Note: the PDK is modified. The flow below ran on IHP SG13G2 with a modified .lib file, in which the cells' delays, pin capacitances and power were randomly rescaled. The results are therefore not those of the original IHP SG13G2. The other PDK files (.lef, .gds, wire RC) are unchanged.

<file path="src/rtl/pico_seq_decoder.sv">
// pico_seq_decoder
//
// Control decoder for a small sequential CPU. It decodes the opcode and
// drives program-counter, ALU and register-file write controls. Multi-cycle
// instructions (MULTI, IO waits) and the post-branch bubble are handled by a
// four-state FSM (RUN, MUL, IOW, BR).
//
// Ports
//   clk          in   system clock, all state updates on the rising edge
//   n_reset      in   synchronous active-low reset
//   opcode       in   [OPW-1:0] current instruction opcode
//   flags        in   [3:0] ALU flags: [0]=Z, [1]=C, [2]=V, [3]=N
//   ready        in   IO handshake level, already synchronous to clk
//   PCincr       out  advance PC by one
//   PCabsbranch  out  load PC from the branch target
//   ALUfunc      out  [ALUW-1:0] ALU function, the low opcode bits
//   imm          out  ALU B operand comes from the immediate field
//   immsw        out  write-back data comes from the immediate field
//   w            out  register-file write enable
//   busy         out  FSM is outside RUN
//   io_timeout   out  one-cycle pulse when an IO wait gives up
//   illegal      out  one-cycle pulse for an unknown opcode in RUN
//
// IO handshake: ready is a level, not a valid/ready transfer. IO1 completes
// in the first cycle where ready=1, IO2 in the first cycle where ready=0.
// The upstream fetch holds opcode stable for as long as busy=1, except in
// BR, where the opcode is ignored altogether.

module pico_seq_decoder #(
  parameter int OPW        = 6,
  parameter int ALUW       = 3,
  parameter int MUL_CYCLES = 3,
  parameter int IO_TIMEOUT = 255,
  parameter int BR_BUBBLE  = 1
) (
  input  logic            clk,
  input  logic            n_reset,
  input  logic [OPW-1:0]  opcode,
  input  logic [3:0]      flags,
  input  logic            ready,
  output logic            PCincr,
  output logic            PCabsbranch,
  output logic [ALUW-1:0] ALUfunc,
  output logic            imm,
  output logic            immsw,
  output logic            w,
  output logic            busy,
  output logic            io_timeout,
  output logic            illegal
);

  // Opcode encodings, zero-extended to OPW.
  localparam logic [OPW-1:0] OP_NOP   = OPW'(6'h00);
  localparam logic [OPW-1:0] OP_ADD   = OPW'(6'h02);
  localparam logic [OPW-1:0] OP_ADDI  = OPW'(6'h0A);
  localparam logic [OPW-1:0] OP_MULTI = OPW'(6'h0C);
  localparam logic [OPW-1:0] OP_LDI   = OPW'(6'h10);
  localparam logic [OPW-1:0] OP_IO1   = OPW'(6'h20);
  localparam logic [OPW-1:0] OP_IO2   = OPW'(6'h21);
  localparam logic [OPW-1:0] OP_J     = OPW'(6'h30);
  localparam logic [OPW-1:0] OP_BZ    = OPW'(6'h31);
  localparam logic [OPW-1:0] OP_BNZ   = OPW'(6'h32);

  // The RUN cycle of a MULTI is the first of MUL_CYCLES, and the final MUL
  // cycle is the one where mcnt reaches zero, hence the "-2".
  localparam logic [3:0]  MCNT_LOAD = 4'(MUL_CYCLES - 2);
  // Last IOW count before giving up; unused when IO_TIMEOUT is 0.
  localparam logic [15:0] IO_LAST   = 16'(IO_TIMEOUT - 1);

  typedef enum logic [1:0] {
    ST_RUN = 2'd0,
    ST_MUL = 2'd1,
    ST_IOW = 2'd2,
    ST_BR  = 2'd3
  } state_t;

  state_t      state_q, state_d;
  logic [3:0]  mcnt_q, mcnt_d;
  logic [15:0] iocnt_q, iocnt_d;

  // Per-cycle helpers.
  logic io_cond;   // IO completion condition for the current opcode
  logic take_br;   // a branch in RUN is taken this cycle

  // ---------------------------------------------------------------------
  // State register
  // ---------------------------------------------------------------------
  always_ff @(posedge clk) begin
    if (!n_reset) begin
      state_q <= ST_RUN;
      mcnt_q  <= 4'd0;
      iocnt_q <= 16'd0;
    end else begin
      state_q <= state_d;
      mcnt_q  <= mcnt_d;
      iocnt_q <= iocnt_d;
    end
  end

  // ---------------------------------------------------------------------
  // Next state and outputs
  // ---------------------------------------------------------------------
  always_comb begin
    state_d     = state_q;
    mcnt_d      = mcnt_q;
    iocnt_d     = iocnt_q;
    PCincr      = 1'b0;
    PCabsbranch = 1'b0;
    ALUfunc     = opcode[ALUW-1:0];
    imm         = 1'b0;
    immsw       = 1'b0;
    w           = 1'b0;
    io_timeout  = 1'b0;
    illegal     = 1'b0;
    busy        = (state_q != ST_RUN);
    take_br     = 1'b0;
    io_cond     = (opcode == OP_IO1) ? ready : !ready;

    case (state_q)
      ST_RUN: begin
        PCincr = 1'b1;
        case (opcode)
          OP_NOP: ;
          OP_ADD: w = 1'b1;
          OP_ADDI: begin
            w   = 1'b1;
            imm = 1'b1;
          end
          OP_LDI: begin
            w     = 1'b1;
            immsw = 1'b1;
          end
          OP_MULTI: begin
            imm = 1'b1;
            if (MUL_CYCLES == 1) begin
              w = 1'b1;
            end else begin
              PCincr  = 1'b0;
              mcnt_d  = MCNT_LOAD;
              state_d = ST_MUL;
            end
          end
          OP_IO1, OP_IO2: begin
            // Already satisfied: complete in one cycle without waiting.
            if (!io_cond) begin
              PCincr  = 1'b0;
              iocnt_d = 16'd0;
              state_d = ST_IOW;
            end
          end
          OP_J:    take_br = 1'b1;
          OP_BZ:   take_br = flags[0];
          OP_BNZ:  take_br = !flags[0];
          default: illegal = 1'b1;
        endcase

        if (take_br) begin
          PCincr      = 1'b0;
          PCabsbranch = 1'b1;
          if (BR_BUBBLE != 0) state_d = ST_BR;
        end
      end

      ST_MUL: begin
        imm = 1'b1;
        if (mcnt_q != 4'd0) begin
          mcnt_d = mcnt_q - 4'd1;
        end else begin
          w       = 1'b1;
          PCincr  = 1'b1;
          state_d = ST_RUN;
        end
      end

      ST_IOW: begin
        // Completion is checked first so it wins over a coincident timeout.
        if (io_cond) begin
          PCincr  = 1'b1;
          state_d = ST_RUN;
        end else if ((IO_TIMEOUT != 0) && (iocnt_q == IO_LAST)) begin
          PCincr     = 1'b1;
          io_timeout = 1'b1;
          state_d    = ST_RUN;
        end else begin
          iocnt_d = iocnt_q + 16'd1;
        end
      end

      ST_BR: begin
        // Bubble: all controls inert, opcode ignored.
        state_d = ST_RUN;
      end

      default: state_d = ST_RUN;
    endcase

    // While reset is held, the outputs are forced inert regardless of
    // state. The register itself is cleared at the next edge.
    if (!n_reset) begin
      PCincr      = 1'b0;
      PCabsbranch = 1'b0;
      ALUfunc     = '0;
      imm         = 1'b0;
      immsw       = 1'b0;
      w           = 1'b0;
      io_timeout  = 1'b0;
      illegal     = 1'b0;
      busy        = 1'b0;
    end
  end

  // A cycle can never both increment and branch.
  pc_mutex_a: assert property (@(posedge clk) !(PCincr && PCabsbranch));

endmodule

</file>
<file path="config.mk">
export PLATFORM = ihp-sg13g2
export DESIGN_NAME = pico_seq_decoder
export DESIGN_NICKNAME = d
export VERILOG_FILES = /design/src/rtl/pico_seq_decoder.sv
export SDC_FILE = /design/constraint.sdc
export NUM_CORES = 1
export LEC_CHECK = 0
export ABC_CLOCK_PERIOD_IN_PS = 1700
export BUFFER_PORTS_ARGS = -buffer_cell sg13g2_buf_2
export CELL_PAD_IN_SITES_DETAIL_PLACEMENT = 0
export CELL_PAD_IN_SITES_GLOBAL_PLACEMENT = 2
export CORE_AREA = 20 20 112 115
export CTS_CLUSTER_SIZE = 6
export DETAILED_ROUTE_END_ITERATION = 6
export DIE_AREA = 0 0 132 135
export GPL_TIMING_DRIVEN = 0
export LIB_FILES = /design/modified/sg13g2_stdcell_typ_1p20V_25C.lib
export PLACE_DENSITY_LB_ADDON = 0.1
export SETUP_SLACK_MARGIN = 0.4
export SLEW_MARGIN = 40
export SYNTH_ARGS = -nofsm -noshare
export SYNTH_HDL_FRONTEND = slang
export SYNTH_SLANG_ARGS = --single-unit
</file>
<file path="constraint.sdc">
create_clock -name clk -period 1.7 [get_ports clk]
set_input_delay 0.17 -clock clk [delete_from_list [all_inputs] [get_ports clk]]
set_output_delay 0.17 -clock clk [all_outputs]
set_load 0.005 [all_outputs]
</file>
<file path="ihp-sg13g2_excerpts/config.mk">
# Some lines of ihp-sg13g2/config.mk
# The design's config.mk overrides what is set with ?=.
export DONT_USE_CELLS += \
sg13g2_lgcp_1 \
sg13g2_sighold \
sg13g2_slgcp_1 \
sg13g2_dfrbp_2
export IO_PLACER_V ?= Metal2
export IO_PLACER_H ?= Metal3
export MIN_ROUTING_LAYER    ?= Metal2
export MAX_ROUTING_LAYER    ?= Metal5
</file>
<file path="ihp-sg13g2_excerpts/tech.lef">
# Some lines of ihp-sg13g2/lef/sg13g2_tech.lef
LAYER Metal1
  TYPE ROUTING ;
  DIRECTION HORIZONTAL ;
  PITCH 0.42 ;
  WIDTH 0.16 ;
END Metal1
LAYER Metal2
  TYPE ROUTING ;
  DIRECTION VERTICAL ;
  PITCH 0.48 ;
  WIDTH 0.20 ;
END Metal2
LAYER Metal3
  TYPE ROUTING ;
  DIRECTION HORIZONTAL ;
  PITCH 0.42 ;
  WIDTH 0.20 ;
END Metal3
LAYER Metal4
  TYPE ROUTING ;
  DIRECTION VERTICAL ;
  PITCH 0.48 ;
  WIDTH 0.20 ;
END Metal4
LAYER Metal5
  TYPE ROUTING ;
  DIRECTION HORIZONTAL ;
  PITCH 0.42 ;
  WIDTH 0.20 ;
END Metal5
# Some lines of ihp-sg13g2/lef/sg13g2_stdcell.lef
SITE CoreSite
  CLASS CORE ;
  SIZE 0.48 BY 3.78 ;
END CoreSite
</file>
<file path="ihp-sg13g2_excerpts/setRC.tcl">
# Some lines of ihp-sg13g2/setRC.tcl
# Resistance in kohm and capacitance in pF, per um of wire. Final timing uses extracted values instead.
set_layer_rc -layer Metal2 -resistance 2.53519E-03 -capacitance 1.69121E-04
set_layer_rc -layer Metal3 -resistance 1.54329E-03 -capacitance 1.82832E-04
set_layer_rc -layer Metal4 -resistance 6.31424E-04 -capacitance 1.66454E-04
set_layer_rc -layer Metal5 -resistance 6.84051E-04 -capacitance 8.57431E-05
set_wire_rc -signal -resistance 2.07259E-03 -capacitance 1.73072E-04
set_wire_rc -clock -resistance 2.48603E-03 -capacitance 1.44812E-04
</file>
<file path="ihp-sg13g2_excerpts/modified/cells.lib">
/* Modified .lib (not the original IHP SG13G2 values) */
/* Excerpt of the modified library that the flow read. It holds, for a selection of cell families,
   the type with the most instances after synthesis. It also covers part of the worst setup path
   after synthesis. Delay tables are given for some arcs of that path, cut to the rows and columns
   near its slews and loads. Of an arc's conditions, only those that set its delay on the path are
   kept. The other tables are samples, cut to their first index points. Other cells, attributes and
   tables are omitted. */
/* /design/modified/sg13g2_stdcell_typ_1p20V_25C.lib (modified) */
library (sg13g2_stdcell_typ_1p20V_25C) {
  delay_model : table_lookup;
  capacitive_load_unit (1,pf);
  leakage_power_unit : "1pW";
  time_unit : "1ns";
  voltage_unit : "1V";
  nom_voltage : 1.2;
  power_lut_template (POWER_7x7ds1) {
    variable_1 : input_transition_time;
    variable_2 : total_output_net_capacitance;
  }
  lu_table_template (TIMING_DELAY_7x7ds1) {
    variable_1 : input_net_transition;
    variable_2 : total_output_net_capacitance;
  }
  power_lut_template (passive_POWER_7x1ds1) {
    variable_1 : input_transition_time;
  }
  cell (sg13g2_a21oi_1) {
    area : 9.072;
    cell_leakage_power : 76.6996;
    pin (Y) {
      direction : "output";
      function : "!((A1*A2)+B1)";
      max_capacitance : 0.3;
      timing () {
        related_pin : "A1";
        timing_sense : negative_unate;
        timing_type : combinational;
        cell_rise (TIMING_DELAY_7x7ds1) {
          index_1 ("0.0186, 0.0966, 0.174");
          index_2 ("0.001, 0.0234, 0.039");
          values ( \
            "0.0445647, 0.169768, 0.255299", \
            "0.0690154, 0.200604, 0.286538", \
            "0.0823998, 0.226529, 0.313557" \
          );
        }
      }
    }
    pin (A1) {
      direction : "input";
      capacitance : 0.00319476;
    }
    pin (A2) {
      direction : "input";
      capacitance : 0.00323246;
    }
    pin (B1) {
      direction : "input";
      capacitance : 0.00305099;
    }
  }
  cell (sg13g2_and2_1) {
    area : 9.072;
    cell_leakage_power : 86.6943;
    pin (X) {
      direction : "output";
      function : "(A*B)";
      max_capacitance : 0.3;
      timing () {
        related_pin : "A";
        timing_sense : positive_unate;
        timing_type : combinational;
        cell_rise (TIMING_DELAY_7x7ds1) {
          index_1 ("0.0186, 0.0966");
          index_2 ("0.001, 0.0234, 0.039");
          values ( \
            "0.0669605, 0.136433, 0.180573", \
            "0.0994721, 0.169927, 0.213991" \
          );
        }
      }
    }
    pin (A) {
      direction : "input";
      capacitance : 0.00254256;
    }
    pin (B) {
      direction : "input";
      capacitance : 0.00253612;
    }
  }
  cell (sg13g2_buf_4) {
    area : 14.5152;
    cell_leakage_power : 219.28;
    pin (X) {
      direction : "output";
      function : "A";
      max_capacitance : 1.2;
      timing () {
        related_pin : "A";
        timing_sense : positive_unate;
        timing_type : combinational;
        cell_fall (TIMING_DELAY_7x7ds1) {
          index_1 ("0.0186, 0.0966, 0.174");
          index_2 ("0.001, 0.0936, 0.156");
          values ( \
            "0.102409, 0.207699, 0.265777", \
            "0.163746, 0.27069, 0.329025", \
            "0.204221, 0.314586, 0.372869" \
          );
        }
      }
    }
    pin (A) {
      direction : "input";
      capacitance : 0.00314683;
    }
  }
  cell (sg13g2_buf_8) {
    area : 23.5872;
    pin (X) {
      direction : "output";
      function : "A";
      max_capacitance : 2.4;
      timing () {
        related_pin : "A";
        timing_sense : positive_unate;
        timing_type : combinational;
        cell_fall (TIMING_DELAY_7x7ds1) {
          index_1 ("0.0186, 0.0966");
          index_2 ("0.001, 0.1872, 0.312");
          values ( \
            "0.103387, 0.210878, 0.269455", \
            "0.164325, 0.2738, 0.332476" \
          );
        }
      }
    }
    pin (A) {
      direction : "input";
      capacitance : 0.00728091;
    }
  }
  cell (sg13g2_dfrbpq_1) {
    area : 48.9888;
    cell_leakage_power : 342.046;
    pin (Q) {
      direction : "output";
      function : "IQ";
      max_capacitance : 0.3;
      timing () {
        related_pin : "CLK";
        timing_sense : non_unate;
        timing_type : rising_edge;
        cell_rise (TIMING_DELAY_7x7ds1) {
          index_1 ("0.0186, 0.0966, 0.174");
          index_2 ("0.001, 0.0234, 0.039");
          values ( \
            "0.142244, 0.201616, 0.241034", \
            "0.176434, 0.236329, 0.275852", \
            "0.199792, 0.259578, 0.299091" \
          );
        }
      }
    }
    pin (CLK) {
      direction : "input";
      capacitance : 0.00271429;
      internal_power () {
        rise_power (passive_POWER_7x1ds1) {
          index_1 ("0.0186, 0.0966");
          values ( \
            "0.00751182, 0.00724914" \
          );
        }
      }
    }
    pin (D) {
      direction : "input";
      capacitance : 0.00139123;
    }
    pin (RESET_B) {
      direction : "input";
      capacitance : 0.00498493;
    }
    ff (IQ,IQN) {
      clear : "RESET_B'";
      clocked_on : "CLK";
      next_state : "D";
    }
  }
  cell (sg13g2_inv_1) {
    area : 5.4432;
    cell_leakage_power : 28.9815;
    pin (Y) {
      direction : "output";
      function : "!(A)";
      max_capacitance : 0.3;
      timing () {
        related_pin : "A";
        timing_sense : negative_unate;
        timing_type : combinational;
        cell_rise (TIMING_DELAY_7x7ds1) {
          index_1 ("0.0186, 0.0966");
          index_2 ("0.001, 0.0234");
          values ( \
            "0.0308471, 0.127345", \
            "0.0597501, 0.191068" \
          );
        }
      }
    }
    pin (A) {
      direction : "input";
      capacitance : 0.00246601;
    }
  }
  cell (sg13g2_mux2_1) {
    area : 18.144;
    cell_leakage_power : 125.633;
    pin (X) {
      direction : "output";
      function : "(!S*A0)+(S*A1)";
      max_capacitance : 0.3;
      timing () {
        related_pin : "S";
        timing_sense : negative_unate;
        timing_type : combinational;
        when : "(A0 * !A1)";
        cell_fall (TIMING_DELAY_7x7ds1) {
          index_1 ("0.0186, 0.0966, 0.174, 0.3294");
          index_2 ("0.001, 0.0234, 0.039");
          values ( \
            "0.133063, 0.196497, 0.231179", \
            "0.165112, 0.228477, 0.263276", \
            "0.185535, 0.248787, 0.283729", \
            "0.214831, 0.278172, 0.313019" \
          );
        }
      }
      internal_power () {
        related_pin : "S";
        rise_power (POWER_7x7ds1) {
          index_1 ("0.0186, 0.0966, 0.174");
          index_2 ("0.001, 0.0234");
          values ( \
            "0.00662604, 0.00690388", \
            "0.00655936, 0.00682311", \
            "0.00653659, 0.00674865" \
          );
        }
      }
    }
    pin (A0) {
      direction : "input";
      capacitance : 0.00216883;
    }
    pin (A1) {
      direction : "input";
      capacitance : 0.00225;
    }
    pin (S) {
      direction : "input";
      capacitance : 0.00393924;
    }
  }
  cell (sg13g2_nand2_1) {
    area : 7.2576;
    cell_leakage_power : 79.6207;
    pin (Y) {
      direction : "output";
      function : "!(A*B)";
      max_capacitance : 0.3;
    }
    pin (A) {
      direction : "input";
      capacitance : 0.00294365;
    }
    pin (B) {
      direction : "input";
      capacitance : 0.00303768;
    }
  }
  cell (sg13g2_nand3_1) {
    area : 9.072;
    pin (Y) {
      direction : "output";
      function : "!(A*B*C)";
      max_capacitance : 0.3;
      timing () {
        related_pin : "A";
        timing_sense : negative_unate;
        timing_type : combinational;
        cell_fall (TIMING_DELAY_7x7ds1) {
          index_1 ("0.0966, 0.174");
          index_2 ("0.001, 0.0234");
          values ( \
            "0.0694206, 0.217081", \
            "0.0856332, 0.252329" \
          );
        }
      }
    }
    pin (A) {
      direction : "input";
      capacitance : 0.00293737;
    }
    pin (B) {
      direction : "input";
      capacitance : 0.00306968;
    }
    pin (C) {
      direction : "input";
      capacitance : 0.00303875;
    }
  }
  cell (sg13g2_nor2_1) {
    area : 7.2576;
    cell_leakage_power : 60.5342;
    pin (Y) {
      direction : "output";
      function : "!(A+B)";
      max_capacitance : 0.3;
    }
    pin (A) {
      direction : "input";
      capacitance : 0.00249336;
    }
    pin (B) {
      direction : "input";
      capacitance : 0.00239363;
    }
  }
  cell (sg13g2_nor4_2) {
    area : 21.7728;
    pin (Y) {
      direction : "output";
      function : "!(A+B+C+D)";
      max_capacitance : 0.6;
      timing () {
        related_pin : "B";
        timing_sense : negative_unate;
        timing_type : combinational;
        cell_rise (TIMING_DELAY_7x7ds1) {
          index_1 ("0.0186, 0.0966, 0.174");
          index_2 ("0.001, 0.0468, 0.078");
          values ( \
            "0.154283, 0.552753, 0.820298", \
            "0.191069, 0.591467, 0.859547", \
            "0.215012, 0.622256, 0.890903" \
          );
        }
      }
    }
    pin (A) {
      direction : "input";
      capacitance : 0.00472228;
    }
    pin (B) {
      direction : "input";
      capacitance : 0.00468807;
    }
    pin (C) {
      direction : "input";
      capacitance : 0.00465109;
    }
    pin (D) {
      direction : "input";
      capacitance : 0.00453786;
    }
  }
  cell (sg13g2_o21ai_1) {
    area : 9.072;
    cell_leakage_power : 126.64;
    pin (Y) {
      direction : "output";
      function : "!((A1+A2)*B1)";
      max_capacitance : 0.3;
      timing () {
        related_pin : "A2";
        timing_sense : negative_unate;
        timing_type : combinational;
        cell_rise (TIMING_DELAY_7x7ds1) {
          index_1 ("0.0186, 0.0966");
          index_2 ("0.001, 0.0234, 0.039");
          values ( \
            "0.0883105, 0.32671, 0.488841", \
            "0.132725, 0.380508, 0.543171" \
          );
        }
      }
      internal_power () {
        related_pin : "B1";
        rise_power (POWER_7x7ds1) {
          index_1 ("0.0186, 0.0966");
          index_2 ("0.001, 0.0234");
          values ( \
            "0.0012083, 0.00157471", \
            "0.00109887, 0.00140631" \
          );
        }
      }
    }
    pin (A1) {
      direction : "input";
      capacitance : 0.00306811;
    }
    pin (A2) {
      direction : "input";
      capacitance : 0.00303995;
    }
    pin (B1) {
      direction : "input";
      capacitance : 0.00292076;
    }
  }
  cell (sg13g2_or3_1) {
    area : 12.7008;
    cell_leakage_power : 78.0307;
    pin (X) {
      direction : "output";
      function : "(A+B+C)";
      max_capacitance : 0.3;
    }
    pin (A) {
      direction : "input";
      capacitance : 0.00280177;
    }
    pin (B) {
      direction : "input";
      capacitance : 0.00272984;
    }
    pin (C) {
      direction : "input";
      capacitance : 0.00259533;
    }
  }
  cell (sg13g2_or4_1) {
    area : 14.5152;
    pin (X) {
      direction : "output";
      function : "(A+B+C+D)";
      max_capacitance : 0.3;
      timing () {
        related_pin : "A";
        timing_sense : positive_unate;
        timing_type : combinational;
        cell_fall (TIMING_DELAY_7x7ds1) {
          index_1 ("0.0186, 0.0966, 0.174");
          index_2 ("0.001, 0.0234, 0.039");
          values ( \
            "0.219863, 0.322485, 0.370939", \
            "0.250762, 0.353358, 0.402661", \
            "0.273051, 0.376386, 0.425273" \
          );
        }
      }
    }
    pin (A) {
      direction : "input";
      capacitance : 0.00279488;
    }
    pin (B) {
      direction : "input";
      capacitance : 0.00269692;
    }
    pin (C) {
      direction : "input";
      capacitance : 0.00266154;
    }
    pin (D) {
      direction : "input";
      capacitance : 0.00257287;
    }
  }
  cell (sg13g2_tiehi) {
    area : 7.2576;
    cell_leakage_power : 45.2916;
    pin (L_HI) {
      direction : "output";
      function : "1";
    }
  }
  cell (sg13g2_xnor2_1) {
    area : 14.5152;
    cell_leakage_power : 109.07;
    pin (Y) {
      direction : "output";
      function : "!(A^B)";
      max_capacitance : 0.3;
      timing () {
        related_pin : "A";
        timing_sense : non_unate;
        timing_type : combinational;
        cell_rise (TIMING_DELAY_7x7ds1) {
          index_1 ("0.0186, 0.0966");
          index_2 ("0.001, 0.0234, 0.039");
          values ( \
            "0.069083, 0.236747, 0.350961", \
            "0.104061, 0.2776, 0.392276" \
          );
        }
      }
    }
    pin (A) {
      direction : "input";
      capacitance : 0.00522826;
    }
    pin (B) {
      direction : "input";
      capacitance : 0.00473213;
    }
  }
}
</file>
Results with the modified .lib:
# After elaboration in Yosys (flattened, before gate mapping)
# Cells that the tools add are included.
# word_totals
in_bits	13
elab_cells	89
out_inout_bits	11
reg_bits	22
# op_classes
muxes	46
n_eq_ne	23
n_reduce_logical	15
add_sub_neg	2
# op_table
operator	n
2-to-1 mux 16 bit	4
one-hot mux 16 bit (2 select lines)	1
equality test 6 bit, second input constant	5
2-to-1 mux 1 bit	25
adder 16 x 1 -> 16 bit, second input constant	1
equality test 16 x 8 -> 1 bit, second input constant	1
equality test 6 x 4 -> 1 bit, second input constant	2
2-to-1 mux 2 bit	5
!= test 2 bit, second input constant	5
OR reduction 10 bit	1
2-to-1 mux 4 bit	2
one-hot mux 2 bit (4 select lines)	1
one-hot mux 4 bit (2 select lines)	1
equality test 6 x 2 -> 1 bit, second input constant	1
equality test 6 x 5 -> 1 bit, second input constant	1
logical NOT 6 bit	1
one-hot mux 1 bit (2 select lines)	3
one-hot mux 1 bit (3 select lines)	2
nonzero test 2 bit	3
AND reduction 5 bit	1
equality test 2 bit, second input constant	2
!= test 2 x 1 -> 1 bit, second input constant	2
!= test 4 x 1 -> 1 bit, second input constant	1
!= test 4 bit, second input constant	1
other kinds (12)	14

# Logic depth before layout (Yosys ltp)
# logic_depth
word_depth	7
depth_mapped	7
mapped_depth_nobuf	5

# Least setup slack after synthesis
# No wires, ideal clock.
# synth_path
kind	in2reg
from	input opcode[2]
to	register iocnt_q[12]
t_required_ns	1.590
setup_slack_ns	0.236
n_path_buf	2
setup_time_ns	0.110
path_stages	7
arrival_time_ns	1.354
path_cell_list	buf_8 or4_1 o21ai_1 nand3_1 buf_4 nor4_2 mux2_1
# synth_via
elab_chain_len	4
elab_cells_between_ends	8
cone_classes	5 x eq/ne; 1 x mux; 2 x reduce/logical
# synth_rtl
item	line	rtl
start: declaration	38	input logic [OPW-1:0] opcode,
equality test 6 bit, on equally long branches	117, 122	
OR reduction 2 bit / 2-to-1 mux 1 bit (equally long branches)	122, 117	
!= test 2 x 1 -> 1 bit (no line) / != test 2 bit (equally long branches)	--	
AND reduction 5 bit (no line) (*)	--	
end signal: assignment	96	iocnt_q <= iocnt_d;
end: declaration	79	logic [15:0] iocnt_q, iocnt_d;
# Every way passes the cells marked *; elsewhere a longest branch is shown, timed or not.
# A chain may end at the register's enable or synchronous reset.

# Worst setup path in the final report
# layout_path
from	register iocnt_q[10]
to	output PCincr
# layout_via
elab_chain_len	5
# layout_rtl
item	line	rtl
equality test 16 x 8 -> 1 bit	180	end else if ((IO_TIMEOUT != 0) && (iocnt_q == IO_LAST)) begin
2-to-1 mux 1 bit	180	
2-to-1 mux 1 bit	177	if (io_cond) begin
one-hot mux 1 bit (3 select lines)	119	case (state_q)
2-to-1 mux 1 bit	199	if (!n_reset) begin
end: declaration	41	output logic PCincr,
# Every way passes these cells.

# Cells and area after synthesis, for the excerpt's cell types
# synth_cell_usage
lib_cell	n	total_area_um2
dfrbpq_1	22	1077.8
nor2_1	21	152.4
o21ai_1	20	181.4
nand2_1	15	108.9
a21oi_1	13	117.9
inv_1	13	70.8
and2_1	11	99.8
mux2_1	9	163.3
nand3_1	8	72.6
or3_1	6	76.2
nor4_2	4	87.1
buf_4	4	58.1
or4_1	3	43.5
buf_8	2	47.2
xnor2_1	1	14.5
tiehi	1	7.3
other types (19)	60	640.4
all cells	213	3019.1

# Cell delays on the worst setup path before layout
# No wires, ideal clock.
# synth_path_start
kind	in2reg
port_arrival_ns	0.1700
# synth_arcs
lib_cell	pins	edge_in_out	input_slew_ns	output_load_pF	arc_delay_ns
buf_8	A->X	fall->fall	0.0000	0.0255	0.1029
or4_1	A->X	fall->fall	0.0402	0.0078	0.2595
o21ai_1	A2->Y	fall->rise	0.0676	0.0060	0.1702
nand3_1	A->Y	rise->fall	0.1520	0.0030	0.0955
buf_4	A->X	fall->fall	0.0726	0.0273	0.1751
nor4_2	B->Y	fall->rise	0.0608	0.0040	0.2001
mux2_1	S->X	rise->fall	0.1503	0.0014	0.1804
# synth_capture
arrival_time_ns	1.3537
t_required_ns	1.5896
setup_slack_ns	0.2359

Results with the modified .lib:
==> results.ini <==
[status]
status = finished, violations left
failed_checks = setup timing

[critical_path]
arrival_ns = 1.59
cp_slowest_cell = nor2b_2
critPathLaunchType = flip-flop
cp_max_fo = 3
critical_path_class = flip-flop to output port
r2r_cells = 8
cp_top_family = simple AND/OR/NAND/NOR gates
endpoint_kind = output port
r2r-end = iocnt_q[9]$_SDFFE_PN0P_
critPathBufInv = 1
reg2reg_from = iocnt_q[10]$_SDFFE_PN0P_
ff2ff_setup_slack_ns = 0.03
required_ns = 1.53
slowest_delay_ns = 0.25
path_cells = nor4_2 -> nor2b_2 -> a22oi_1 -> o21ai_1 -> a21o_1 -> buf_8

[yosys]
synth_comb_area_leader = simple AND/OR/NAND/NOR gates
synth_cells = 213
synth_mux_area_share_pct = 5.41
ys_ff_latch = 22
yosysUniqueCellTypes = 35
ys_seq_area_share_pct = 35.7
yosysWarnings = 1
synth-simple-area-share_pct = 37.8
syn_area_um2 = 3020
yosysTopAreaCellShare_pct = 35.7
synthFlopType = dfrbpq_1
synth_common_cells = dfrbpq_1, nor2_1, o21ai_1
synth_area_leader_cell = dfrbpq_1
synth_compound_area_share_pct = 12.4
synth_top_cells_by_area = dfrbpq_1, o21ai_1, mux2_1
synth_xor_area_share_pct = 0.962
synth_most_common_cell = dfrbpq_1
synth.avg_cell_area_um2 = 14.2

[power]
power_frac_clock_pct = 28.2
switching_share_pct = 23.3
p_per_area_nw_per_um2 = 175
p_switching_w = 0.000187
internal_power_w = 0.000615
p_total_w = 0.000802
combPwrFrac_pct = 12.9
pwr-share-seq_pct = 59.0
p_leak_nw = 194
ir_drop_mv = 1.06

[drt]
num_vias = 1863
dr.pass1.iters = 4
drtIter0Drc = 69
metal4_length_um = 78
drt-vias-per-instance = 5.46
metal3_length_mm = 2.88
drtAntennaViolNets = 0
drc = 0
drt_wl_total_mm = 7.05
wl_per_cell_um = 20.7
wl_metal2_mm = 4.08

[grt]
grt_max_degree = 9
gr-total-overflow = 0
grt_pass1_wl_mm = 10.8
antenna_found_initial = 0
grt_pass1_vias = 1776
grt_use_total_pct = 5.30

[sta]
drv_fanout = 0
worstMarginPinSlew_ns = 0.311
slew_headroom_pct = 87.6
rsz0062_at_grt = yes
finalCritPeriodShare_pct = 104
min_period_ns = 1.76
report.final.slew_viol_count = 0
hold_violations = 0
clock_skew_ns = 0.00370
fmaxAchievable_mhz = 568
setup_viol = 2
finalWorstSetupSlack_ns = -0.0598

[finish]
syn2layout_area_growth_pct = 52.0
drive_gt1_share_pct = 29.3
fin_nets = 354
antenna_cells = 0
fin_area_um2 = 4590

[clocking]
clk_pin_slew_worst_paths_ns = 0.08
cts_made_buffers = 5
clock_latency_ns = 0.33
cts-root-buf = buf_4
hold_buffers = 0
cts_tree = built
clock_path_buffers = 2
clock-sinks = 22
htree_levels = 2

[floorplan]
start_util_pct = 36.3
ios = 24
die_h_um = 135
die_x_um = 132
taps = 0
dieArea_um2 = 17800
core_area_um2 = 8320
rows = 24

[hold_path]
worstHoldStart = n_reset
hold_class = input pin to flip-flop
worstHoldEndpoint = mcnt_q[2]$_SDFFE_PN0P_
holdPathStages = 2

[job]
cap_violations = 0

[placed_design]
dp_hpwl_mm = 4.68
place.port_buffers = 15
finalWeightedCongestion = 0.508
place_area_um2 = 3430

-- metal layers --
metal | track usage [%] | share of wire, % | vias to the layer above
Metal2 | 14.0 | 58 | 830
Metal5 | 0 | 0.099 | -
Metal4 | 0 | 1.1 | 2
Metal1 | - | - | 1010
Metal3 | 8.03 | 41 | 21
-- stage by stage --
stage,instances,hold WS [ns],setup slack (ns),utilization [%],TNS [ns]
after detailed placement,260,0.306,-0.558,41.3,-6.89
after global placement,249,0.286,-0.0480,40.3,-0.277
after floorplan,234,0.265,0.246,-,0
after CTS,302,0.0599,-0.0190,50.4,-0.0242
after global routing,341,0.0522,-0.184,55.2,-0.630
final,341,0.0626,-0.0598,55.2,-0.119
-- state kept, by name, indices dropped and copies added, names as in the netlist --
| register | cells |
|---|---|
| iocnt_q | 16 |
| mcnt_q | 4 |
| state_q | 2 |
-- power by group through the flow --
stage	clock, W	combinational (W)	sequential [W]
6_report	0.000226	0.000103	0.000473
5_1_grt	0.000252	0.000115	0.000472
4_1_cts	0.000234	0.0000923	0.000472
3_5_place_dp	0	0.0000754	0.000483
3_3_place_gp	0	0.0000731	0.000483
2_1_floorplan	0	0.0000494	0.000483
-- logic make-up after synthesis --
group,after synthesis
DFF,22
buffers and inverters,25
AOI/OAI and AO/OA,39
and+or+nand+nor,115
muxes,9
xor gates and xnor gates,2
other,1
-- how the worst max path moves through the flow --
stage	from	to	slack, ns	cells after the start
after floorplan	opcode[2]	iocnt_q[12]$_SDFFE_PN0P_	0.25	7
after CTS	iocnt_q[12]$_SDFFE_PN0P_	PCincr	-0.02	6
final	iocnt_q[10]$_SDFFE_PN0P_	PCincr	-0.06	6
after global routing	iocnt_q[13]$_SDFFE_PN0P_	PCincr	-0.18	6
after global placement	opcode[3]	iocnt_q[2]$_SDFFE_PN0P_	-0.05	7
after detailed placement	opcode[2]	iocnt_q[3]$_SDFFE_PN0P_	-0.56	9
-- layout by cell type (no fill, tap or decap), drive strengths merged --
cell    synthesis  final
nand4           4      4
xor2            1      1
nand3           8      8
nor2           22     22
or3             6      6
dfrbpq         22     22
nor4           13     13
and3            3      3
and2           11     11
nor3           12     12
a21o            2      2
a22oi           2      2
nand3b          1      1
tiehi           1     22
mux2            9      9
a221oi          2      2
inv            13     13
nand2b          5      5
and4            2      2
or2             5      5
buf            12    119
nand2          15     15
or4             5      5
nor2b           3      3
xnor2           1      1
o21ai          20     20
a21oi          13     13
-- cell type report --
class	count	area (µm²)
plain buffers	12	249
clock buffers	7	102
fillers	505	3730
inverters	13	85.3
multi-input cells	165	1880
flip-flops and latches	22	1110
tie cells	22	160
repair buffers	100	1000
-- repair_timing --
item                                    in CTS  in global routing
gates resized for setup                     68                 20
setup buffers                               35                 39
hold endpoints to repair                     0                  0
pin swaps                                   34                 22
endpoints found under the setup margin      29                 27
No activity file was read; power rests on OpenSTA's default activity.
